File: config.mk
export PLATFORM = ihp-sg13g2
export DESIGN_NAME = coin_input_encoder
export DESIGN_NICKNAME = d
export VERILOG_FILES = /design/src/rtl/candy_pkg.sv /design/src/rtl/input_debounce.sv /design/src/rtl/coin_input_encoder.sv
export SDC_FILE = /design/constraint.sdc
export NUM_CORES = 1
export LEC_CHECK = 0
export BUFFER_PORTS_ARGS = -buffer_cell sg13g2_buf_1
export CAP_MARGIN = 40
export CELL_PAD_IN_SITES_DETAIL_PLACEMENT = 2
export CELL_PAD_IN_SITES_GLOBAL_PLACEMENT = 2
export CORE_ASPECT_RATIO = 1.5
export CORE_UTILIZATION = 45
export CTS_CLUSTER_SIZE = 7
export DETAILED_ROUTE_END_ITERATION = 10
export PLACE_DENSITY_LB_ADDON = 0.1
export REMOVE_ABC_BUFFERS = 1
export SYNTH_ARGS = -nofsm -noshare
export SYNTH_HDL_FRONTEND = slang
export SYNTH_SLANG_ARGS = --single-unit
File: constraint.sdc
create_clock -name clk -period 2.7 [get_ports clk]
set_input_delay 0.54 -clock clk [delete_from_list [all_inputs] [get_ports clk]]
set_output_delay 0.54 -clock clk [all_outputs]
set_load 0.01 [all_outputs]
File: src/rtl/candy_pkg.sv
// candy_pkg: shared command codes, channel indices and emitter state for the candy vending front end
package candy_pkg;
  localparam logic [2:0] NO_COIN    = 3'b111;
  localparam logic [2:0] BEG        = 3'b001;
  localparam logic [2:0] OBEG       = 3'b010;
  localparam logic [2:0] CANDY_BTN  = 3'b101;
  localparam logic [2:0] CHANGE_BTN = 3'b110;
  typedef enum logic [1:0] {CH_BEG, CH_OBEG, CH_CANDY, CH_CHANGE} ch_e;
  typedef enum logic {IDLE, EMIT} emit_state_e;
  function automatic logic [2:0] pick(input logic [3:0] r);
    return r[CH_CHANGE] ? CHANGE_BTN : r[CH_CANDY] ? CANDY_BTN : r[CH_OBEG] ? OBEG : r[CH_BEG] ? BEG : NO_COIN;
  endfunction
  function automatic logic [3:0] top_bit(input logic [3:0] r);
    return r[CH_CHANGE] ? 4'b1000 : r[CH_CANDY] ? 4'b0100 : r[CH_OBEG] ? 4'b0010 : r[CH_BEG] ? 4'b0001 : 4'b0000;
  endfunction
endpackage

File: src/rtl/input_debounce.sv
// input_debounce: 2-FF synchroniser, counter debouncer and rising-edge request for one raw input
// Ports: clk, reset (async, active-high), raw (asynchronous input),
//        req (one-cycle pulse after an accepted 0->1 change), rise (req of the next cycle)
module input_debounce #(
  parameter int DEBOUNCE_CYCLES = 16
) (
  input  logic clk,
  input  logic reset,
  input  logic raw,
  output logic req,
  output logic rise
);
  localparam int W = $clog2(DEBOUNCE_CYCLES);
  logic s1, s, stable, hit;
  logic [W-1:0] cnt;
  assign hit = (s != stable) && (cnt == W'(DEBOUNCE_CYCLES - 1));
  assign rise = hit & s;
  always_ff @(posedge clk or posedge reset)
    if (reset) begin
      s1 <= 1'b0;
      s <= 1'b0;
      stable <= 1'b0;
      cnt <= '0;
      req <= 1'b0;
    end else begin
      s1 <= raw;
      s <= s1;
      req <= rise;
      if (s == stable) cnt <= '0;
      else if (hit) begin
        stable <= s;
        cnt <= '0;
      end else cnt <= cnt + 1'b1;
    end
endmodule

File: src/rtl/coin_input_encoder.sv
// coin_input_encoder: debounces coin sensors and buttons into single-cycle candy controller command codes
// Ports: clk, reset (async, active-high), coin_beg_raw, coin_obeg_raw, btn_candy_raw, btn_change_raw
//        (raw asynchronous inputs), in_code (3-bit command, 3'b111 idle), dropped (discarded press pulse)
// Option: EVENT_HOLD_EN keeps a pending bit per channel so simultaneous presses are all delivered.
module coin_input_encoder
  import candy_pkg::*;
#(
  parameter int DEBOUNCE_CYCLES = 16
) (
  input  logic       clk,
  input  logic       reset,
  input  logic       coin_beg_raw,
  input  logic       coin_obeg_raw,
  input  logic       btn_candy_raw,
  input  logic       btn_change_raw,
  output logic [2:0] in_code,
  output logic       dropped
);
  logic [3:0] raw, req, rise, avail;
  logic [2:0] code_d;
  logic drop_d;
  emit_state_e state, state_d;
  assign raw[CH_BEG] = coin_beg_raw;
  assign raw[CH_OBEG] = coin_obeg_raw;
  assign raw[CH_CANDY] = btn_candy_raw;
  assign raw[CH_CHANGE] = btn_change_raw;
  for (genvar i = 0; i < 4; i++) begin : g_db
    input_debounce #(.DEBOUNCE_CYCLES(DEBOUNCE_CYCLES)) u_db (
      .clk(clk),
      .reset(reset),
      .raw(raw[i]),
      .req(req[i]),
      .rise(rise[i])
    );
  end
`ifdef EVENT_HOLD_EN
  logic [3:0] pend, pend_d;
  assign avail = pend | req;
  // dropped is registered, so it is judged one cycle early against the pending bits the request will meet
  always_comb begin
    pend_d = avail & ~((state == IDLE) ? top_bit(avail) : 4'b0000);
    drop_d = |(rise & pend_d);
  end
  always_ff @(posedge clk or posedge reset)
    if (reset) pend <= 4'b0000;
    else pend <= pend_d;
`else
  assign avail = req;
  // a request meeting EMIT, or losing arbitration in IDLE, is discarded; judged one cycle early
  always_comb drop_d = (state_d == EMIT) ? |rise : |(rise & (rise - 4'd1));
`endif
  always_comb begin
    state_d = (state == IDLE && |avail) ? EMIT : IDLE;
    code_d = (state == IDLE) ? pick(avail) : NO_COIN;
  end
  always_ff @(posedge clk or posedge reset)
    if (reset) begin
      state <= IDLE;
      in_code <= NO_COIN;
      dropped <= 1'b0;
    end else begin
      state <= state_d;
      in_code <= code_d;
      dropped <= drop_d;
    end
endmodule

==> flow_summary.json, run 1 <==
{
  "outcome": "completed",
  "design_area_um2": 2885,
  "hold_viol": 0,
  "avgViaCountPerCell": 5.855,
  "die_y_um": 128.7,
  "finalPower_mw": 1.040,
  "n_antenna_cell": 0,
  "cts_buffers": 9,
  "syn-instance-count": 119,
  "drive_above_1_share": 0.08966,
  "cts_tree": "built",
  "clock_skew_ns": 0.004543,
  "synth_area_um2": 2636,
  "cts_num_sinks": 37,
  "portBuffers": 9,
  "ys_ff_latch": 37,
  "cts_resized": 0,
  "via_count": 849,
  "drt-pass1-iter-count": 2,
  "grt_max_degree": 9,
  "synth_warnings": 1,
  "relSlewSlack": 0.9084,
  "multi_input_area_um2": 763.9,
  "placed_area_um2": 2738,
  "cts_hold_buf": 0,
  "report.final.slew_viol_count": 0,
  "synth_largest_area_cell": "dfrbpq_1",
  "crit_required_ns": 2.74,
  "wire_per_inst_um": 23.39,
  "path_clk_slew_ns": 0.04,
  "n_tap_cell": 0,
  "cts_buffer_depth": 2,
  "setup_violations": 0,
  "design.core.area_um2": 5617,
  "grt_pass1_wl_um": 5630,
  "drv_fanout": 0,
  "startpoint_type": "input port",
  "root_buffer": "buf_4",
  "synthTopCellsByArea": "dfrbpq_1, nor2_1, xnor2_1",
  "synthDistinctLibCells": 25,
  "critical-path-max-stage-delay_ns": 0.25,
  "h-tree-depth": 3,
  "yosys.area.top_type_share": 0.6876,
  "area_growth_pct": 9.429,
  "hold_ws_ns": 0.1941,
  "fin_crit_sh": 0.3941,
  "cp-end-kind": "asynchronous set/reset pin",
  "worstPathArrival_ns": 1.10,
  "floorplan.die_area_um2": 12550,
  "clkLatencyLatePin_ns": 0.21,
  "fin_crit_ns": 1.064,
  "routabilityCongestion": 0.4702,
  "slowest_stage": "buf_1",
  "initial_utilization": 0.4693,
  "holdCritPathClass": "reg2reg",
  "power.density_nw_per_um2": 360.5,
  "crit_type": "in2async",
  "rsz0062_at_grt": "no",
  "fin_tns_setup_ns": 0,
  "antenna_found_initial": 0,
  "drtIter0Drc": 33,
  "fp.dieW_um": 97.50,
  "maxCapViolations": 0,
  "tightest_slew_ns": 0.2298,
  "postCtsSetupRepairBufs": 0,
  "final_core_util": 0.5136,
  "ios": 10,
  "drc": 0,
  "cp_cell_sequence": "buf_1, inv_1, buf_1, buf_1",
  "finalWirelength_um": 3391,
  "n_fill_cell": 330,
  "ant_nets": 0,
  "vdd_drop_max_mv": 4.698,
  "syn_area_per_cell_um2": 22.15,
  "globalRoute.totalOverflow": 0,
  "dp_hpwl_um": 2455,
  "first_global_vias": 935,
  "total_leakage_power_nw": 181.8,
  "timing.fmax_mhz": 939.8,
  "crit_top_cell": "buf_1",
  "crit_fanout": 8,
  "grtUsageTotal": 0.04409,
  "std_cell_rows": 24,
  "ff_latch_area_um2": 1813,
  "ys_seq_area_frac": 0.6876,
  "nets": 150
}
flip-flops by register name, indices dropped and copies added (netlist names):
name              count
state                 1
g_db.u_db.s           4
dropped               1
in_code               3
g_db.u_db.s1          4
g_db.u_db.cnt        16
g_db.u_db.req         4
g_db.u_db.stable      4
layer usage:
metal	routed length [um]	share of wire	track usage	vias up
Metal5	0	0	0	-
Metal4	2	0.00059	0	0
Metal1	-	-	-	471
Metal3	1225	0.36	0.05600	2
Metal2	2163	0.64	0.1312	376
cells by family (layout without fill, tap and decap cells):
group | Yosys count | count (layout) | synth area share
muxes | 3 | 3 | 0.02134
buffers and inverters | 11 | 37 | 0.02271
AOI/OAI and AO/OA | 6 | 6 | 0.02476
and+or+nand+nor | 46 | 46 | 0.1555
DFF | 37 | 37 | 0.6876
xor gates and xnor gates | 16 | 16 | 0.08809
path summary, 6_finish.rpt:
check / slack (ns) / endpoint / cells past startpoint / from
hold reg to reg: 0.19 / g_db[0].u_db.s$_DFF_PP0_ / 0 / g_db[0].u_db.s1$_DFF_PP0_
setup / recovery: 1.64 / g_db[0].u_db.cnt[1]$_DFF_PP0_ / 4 / reset
min in group asynchronous: 0.54 / g_db[2].u_db.s1$_DFF_PP0_ / 2 / reset
setup reg to reg: 1.71 / dropped$_DFF_PP0_ / 4 / g_db[3].u_db.cnt[0]$_DFF_PP0_
hold / removal: 0.19 / g_db[0].u_db.s$_DFF_PP0_ / 0 / g_db[0].u_db.s1$_DFF_PP0_
max in group clk: 1.66 / in_code[2] / 2 / in_code[2]$_DFF_PP1_
cells in the final DEF (no fill, tap or decap), drive strengths merged:
master  synthesis  final
buf             0     23
xnor2           8      8
nor3            2      2
or4             1      1
xor2            8      8
and3            1      1
o21ai           1      1
a21o            1      1
mux2            3      3
nand3           4      4
nand4           4      4
a21oi           2      2
nor2           19     19
nand2           5      5
nor4            1      1
inv            11     14
nand2b          2      2
a221oi          1      1
and2            3      3
dfrbpq         37     37
and4            1      1
a22oi           1      1
nor2b           3      3
synthesized netlist by cell type (all sizes together):
| cell | n |
|---|---|
| mux2 | 3 |
| nand4 | 4 |
| and4 | 1 |
| nor4 | 1 |
| a21o | 1 |
| and2 | 3 |
| xor2 | 8 |
| and3 | 1 |
| a22oi | 1 |
| nand3 | 4 |
| nand2b | 2 |
| nand2 | 5 |
| a21oi | 2 |
| xnor2 | 8 |
| a221oi | 1 |
| nor3 | 2 |
| dfrbpq | 37 |
| or4 | 1 |
| nor2b | 3 |
| o21ai | 1 |
| inv | 11 |
| nor2 | 19 |
per-stage QoR:
stage | instances | setup WS [ns]
6_report | 145 | 1.636
5_1_grt | 145 | 1.569
4_1_cts | 145 | 1.612
3_5_place_dp | 133 | 1.387
3_3_place_gp | 133 | 1.421
2_1_floorplan | 119 | 1.309
power breakdown:
part / total (mW) / internal [mW] / switching, mW
clock network: 0.243 / 0.125 / 0.117
logic: 0.0267 / 0.0117 / 0.0150
registers: 0.771 / 0.759 / 0.0121
worst max-delay path, delay by kind of cell:
family   cells  cell delay, ns
buf+inv      4            0.56
area by class of cell:
cell class | instances | share of cell area
Clock buffer | 9 | 0.04528
Multi-Input combinational cell | 71 | 0.2648
Timing Repair Buffer | 14 | 0.03522
Inverter | 11 | 0.02075
Clock inverter | 3 | 0.005660
Sequential cell | 37 | 0.6283
No activity file was read; power rests on OpenSTA's default activity.
==> run 2, diff against run 1 <==
- CORE_UTILIZATION: 45 -> 42
- clock period: 2.7 -> 1.1 ns (I/O delays scaled with it)
==> flow_summary.json, run 2 (same netlist as run 1, synthesis figures left out) <==
{
  "outcome": "completed",
  "first_global_vias": 932,
  "via_count": 829,
  "tightest_slew_ns": 0.2081,
  "cts_num_sinks": 37,
  "p_int_mw": 2.207,
  "cts_tree": "built",
  "cts_buffers": 9,
  "rr_endpoint": "dropped$_DFF_PP0_",
  "clock_skew_ns": 0.002905,
  "cts_hold_buf": 0,
  "switching_share": 0.1404,
  "p_switching_uw": 360.7,
  "routabilityCongestion": 0.4704,
  "wire_per_inst_um": 23.08,
  "critical-path-max-stage-delay_ns": 0.23,
  "n_fill_cell": 373,
  "rr_worst_depth": 4,
  "worst-path-buf-inv": 0,
  "layout_setup_ws_ns": 0.1510,
  "nets": 150,
  "portBuffers": 9,
  "seq_power_share": 0.736,
  "globalRoute.totalOverflow": 0,
  "clkLatencyLatePin_ns": 0.22,
  "grt_pass1_wl_um": 5738,
  "die_y_um": 132.0,
  "ios": 10,
  "holdCritPathClass": "in2reg",
  "dp_hpwl_um": 2556,
  "design.core.area_um2": 6078,
  "highest_layer": "Metal4",
  "hold_viol": 0,
  "setup_violations": 0,
  "drive_above_1_share": 0.1172,
  "slowest_stage": "dfrbpq_1",
  "area_growth_pct": 11.36,
  "report.final.slew_viol_count": 0,
  "finalWirelength_um": 3346,
  "startpoint_type": "flip-flop",
  "wl_metal3_um": 1212,
  "initial_utilization": 0.4337,
  "clkPwrFrac": 0.235,
  "cts_buffer_depth": 2,
  "vdd_drop_max_mv": 6.421,
  "relSlewSlack": 0.9170,
  "total_leakage_power_nw": 207.3,
  "cp-end-kind": "flip-flop",
  "n_antenna_cell": 0,
  "root_buffer": "buf_4",
  "drc": 0,
  "cp_top_family": "simple AND/OR/NAND/NOR gates",
  "fin_crit_sh": 0.8627,
  "final_common_cell": "dfrbpq_1",
  "wl_metal2_um": 2104,
  "whs_endpoint": "g_db[3].u_db.s1$_DFF_PP0_",
  "grtUsageTotal": 0.04193,
  "cp_cell_sequence": "nand4_1, nand2b_1, a21o_1, a221oi_1",
  "crit_type": "reg2reg",
  "n_tap_cell": 0,
  "h-tree-depth": 3,
  "combPwrFrac": 0.030,
  "std_cell_rows": 25,
  "fp.dieW_um": 99.69,
  "ant_nets": 0,
  "largest_register_ffs": 16,
  "drtIter0Drc": 38,
  "maxCapViolations": 0,
  "crit_required_ns": 1.18,
  "antenna_found_initial": 0,
  "timing.fmax_mhz": 1054,
  "rsz0062_at_grt": "no",
  "worstPathArrival_ns": 1.03,
  "fin_crit_ns": 0.9490,
  "avgViaCountPerCell": 5.717,
  "path_clk_slew_ns": 0.04,
  "drv_fanout": 0,
  "fin_tns_setup_ns": 0,
  "drt-pass1-iter-count": 3,
  "dp_slack_ns": 0.1659,
  "reg2reg_from": "g_db[1].u_db.cnt[0]$_DFF_PP0_",
  "power.density_nw_per_um2": 874.8,
  "cts_resized": 0,
  "postCtsSetupRepairBufs": 0,
  "crit_fanout": 5,
  "crit_start": "g_db[1].u_db.cnt[0]$_DFF_PP0_",
  "grt_max_degree": 9,
  "layout_common_cells": "dfrbpq_1, nor2_1, inv_1",
  "hp-start": "btn_change_raw",
  "hold_depth": 1,
  "top_register": "g_db.u_db.cnt",
  "floorplan.die_area_um2": 13160,
  "worst-r2r-setup-slack_ns": 0.15,
  "wl_metal4_um": 30
}
-- run 2: routing by layer --
metal   vias up  GRT usage
Metal1      473          -
Metal2      352     0.1182
Metal5        -          0
Metal3        4    0.05562
Metal4        0          0
-- run 2: worst reg2reg max path, stage by stage (launching register included) --
cell	delay (ns)
dfrbpq_1	0.23
nand4_1	0.17
nand2b_1	0.17
a21o_1	0.13
a221oi_1	0.12
-- run 2: layout make-up --
| cell class | instances | area (um2) | share of cell area |
|---|---|---|---|
| multi-input cells | 71 | 763.9 | 0.2602 |
| flip-flops and latches | 37 | 1813 | 0.6174 |
| inverters | 11 | 59.88 | 0.02040 |
| repair buffers | 14 | 152.4 | 0.05192 |
| clock buffers | 9 | 130.6 | 0.04450 |
| clock inverters | 3 | 16.33 | 0.005562 |
-- run 2: power groups by stage --
stage          Combinational, mW  Clock [mW]  Sequential, mW
3_5_place_dp              0.0777           0            1.91
4_1_cts                   0.0785       0.621            1.89
3_3_place_gp              0.0748           0            1.91
6_report                  0.0758       0.603            1.89
2_1_floorplan             0.0487           0            1.90
5_1_grt                   0.0865       0.675            1.89
-- run 2: how the worst max path moves through the flow --
stage          slack [ns]  cells after the start                end
3_5_place_dp         0.17                      4  dropped$_DFF_PP0_
3_3_place_gp         0.19                      4  dropped$_DFF_PP0_
4_1_cts              0.16                      4  dropped$_DFF_PP0_
6_report             0.15                      4  dropped$_DFF_PP0_
5_1_grt              0.05                      4  dropped$_DFF_PP0_
2_1_floorplan        0.03                      1  dropped$_DFF_PP0_
-- run 2: stage by stage --
step	hold slack, ns	total power, mW	utilization	cells	cell area [um2]
floorplan	0.1836	1.952	-	119	2636
global placement	0.1838	1.982	0.4588	133	2789
detailed placement	0.1866	1.988	0.4588	133	2789
CTS	0.07038	2.589	0.4830	145	2936
global route	0.04938	2.655	0.4830	145	2936
finish	0.07870	2.568	0.4830	145	2936
==> run 3, diff against run 2 <==
- clock period: 1.1 -> 1 ns (I/O delays scaled with it)
==> flow_summary.json, run 3 (same netlist as run 1, synthesis figures left out) <==
{
  "combPwrFrac": 0.033,
  "slowest_stage": "or4_1",
  "cts_buffers": 9,
  "portBuffers": 9,
  "routabilityCongestion": 0.4680,
  "cp_top_family": "simple AND/OR/NAND/NOR gates",
  "total_leakage_power_nw": 203.2,
  "switching_share": 0.1401,
  "area_growth_pct": 14.59,
  "clkLatencyLatePin_ns": 0.22,
  "antenna_found_initial": 0,
  "cts_buffer_depth": 2,
  "tightest_slew_ns": 0.1802,
  "n_tap_cell": 0,
  "wire_per_inst_um": 23.48,
  "timing.fmax_mhz": 1089,
  "design.core.area_um2": 6078,
  "relSlewSlack": 0.9281,
  "crit_fanout": 4,
  "path_clk_slew_ns": 0.04,
  "ios": 10,
  "hold_viol": 0,
  "fin_crit_sh": 0.9179,
  "initial_utilization": 0.4337,
  "cts_hold_buf": 0,
  "drt-pass1-iter-count": 4,
  "clkPwrFrac": 0.232,
  "floorplan.die_area_um2": 13160,
  "largest_register_ffs": 16,
  "maxCapViolations": 0,
  "cp_cell_sequence": "or4_1, a22oi_1, and2_1, a221oi_1",
  "worstPathArrival_ns": 1.01,
  "root_buffer": "buf_4",
  "cp-end-kind": "flip-flop",
  "cts_num_sinks": 37,
  "fp.dieW_um": 99.69,
  "outcome": "completed",
  "n_antenna_cell": 0,
  "first_global_vias": 947,
  "ant_nets": 0,
  "final_common_cell": "dfrbpq_1",
  "via_count": 922,
  "fin_crit_ns": 0.9179,
  "grtUsageTotal": 0.04448,
  "dp_hpwl_um": 2756,
  "report.final.slew_viol_count": 0,
  "clock_skew_ns": 0.002302,
  "globalRoute.totalOverflow": 0,
  "cts_tree": "built",
  "grt_pass1_wl_um": 6098,
  "drv_fanout": 0,
  "ff_latch_area_um2": 1818,
  "p_int_mw": 2.435,
  "fin_tns_setup_ns": 0,
  "n_fill_cell": 362,
  "power.density_nw_per_um2": 937.4,
  "multi_input_area_um2": 769.3,
  "avgViaCountPerCell": 5.948,
  "layout_common_cells": "dfrbpq_1, nor2_1, buf_1",
  "die_y_um": 132.0,
  "startpoint_type": "flip-flop",
  "crit_required_ns": 1.09,
  "setup_violations": 0,
  "seq_power_share": 0.735,
  "std_cell_rows": 25,
  "drtIter0Drc": 21,
  "drive_above_1_share": 0.1419,
  "finalWirelength_um": 3639,
  "grt_max_degree": 9,
  "worst-path-buf-inv": 0,
  "holdCritPathClass": "in2reg",
  "top_register": "g_db.u_db.cnt",
  "critical-path-max-stage-delay_ns": 0.25,
  "drc": 0,
  "final_core_util": 0.4970,
  "rsz0062_at_grt": "no",
  "vdd_drop_max_mv": 7.714,
  "nets": 160,
  "h-tree-depth": 3,
  "p_switching_uw": 396.7,
  "crit_type": "reg2reg"
}
[run 3: cell types whose count changed in the layout (fill, tap and decap cells not counted)]
| cell | previous run | this run |
|---|---|---|
| buf_1 | 10 | 19 |
| dfrbpq_1 | 37 | 34 |
| dfrbpq_2 | 0 | 3 |
| buf_2 | 1 | 2 |
| nand2b_1 | 2 | 1 |
| nand2b_2 | 0 | 1 |
[run 3: area by class of cell]
cell class,instances,share of cell area
Timing Repair Buffer,24,0.07507
Multi-Input combinational cell,71,0.2547
Inverter,11,0.01982
Clock buffer,9,0.04324
Clock inverter,3,0.005405
Sequential cell,37,0.6018
[run 3: worst paths after layout]
path	startpoint	end	slack [ns]	depth (start not counted)
setup / recovery	g_db[1].u_db.req$_DFF_PP0_	dropped$_DFF_PP0_	0.08	4
hold / removal	coin_beg_raw	g_db[0].u_db.s1$_DFF_PP0_	0.06	1
setup reg to reg	g_db[1].u_db.req$_DFF_PP0_	dropped$_DFF_PP0_	0.08	4
hold reg to reg	g_db[3].u_db.s1$_DFF_PP0_	g_db[3].u_db.s$_DFF_PP0_	0.20	0
max in group asynchronous	reset	g_db[3].u_db.cnt[0]$_DFF_PP0_	0.43	4
min in group asynchronous	reset	g_db[1].u_db.cnt[0]$_DFF_PP0_	0.30	2
[run 3: per-layer routing]
| layer | vias up | wire length [um] | track usage |
|---|---|---|---|
| Metal2 | 420 | 2209 | 0.1243 |
| Metal3 | 11 | 1381 | 0.05992 |
| Metal1 | 491 | - | - |
| Metal4 | 0 | 48 | 0 |
| Metal5 | - | 0 | 0 |
[run 3: through the flow]
stage	cell area [um2]	setup slack (ns)	std cells	hold WS (ns)	power, mW
floorplan	2636	-0.05093	119	0.1836	2.147
global placement	2834	0.09492	139	0.1842	2.185
detailed placement	2834	0.06590	139	0.1881	2.194
CTS	2981	0.04949	151	0.04714	2.854
global route	3021	0.002159	155	0.03759	2.931
finish	3021	0.08206	155	0.05976	2.832
[run 3: power groups by stage]
stage	sequential, mW	combinational [mW]	clock, mW
6_report	2.08	0.0930	0.658
5_1_grt	2.08	0.105	0.743
4_1_cts	2.08	0.0956	0.681
3_5_place_dp	2.10	0.0945	0
3_3_place_gp	2.10	0.0892	0
2_1_floorplan	2.09	0.0536	0
[run 3: repair_timing]
action | CTS | global route
setup endpoints to repair | 0 | 1
setup buffers | 0 | 4
gates resized for setup | 0 | 4
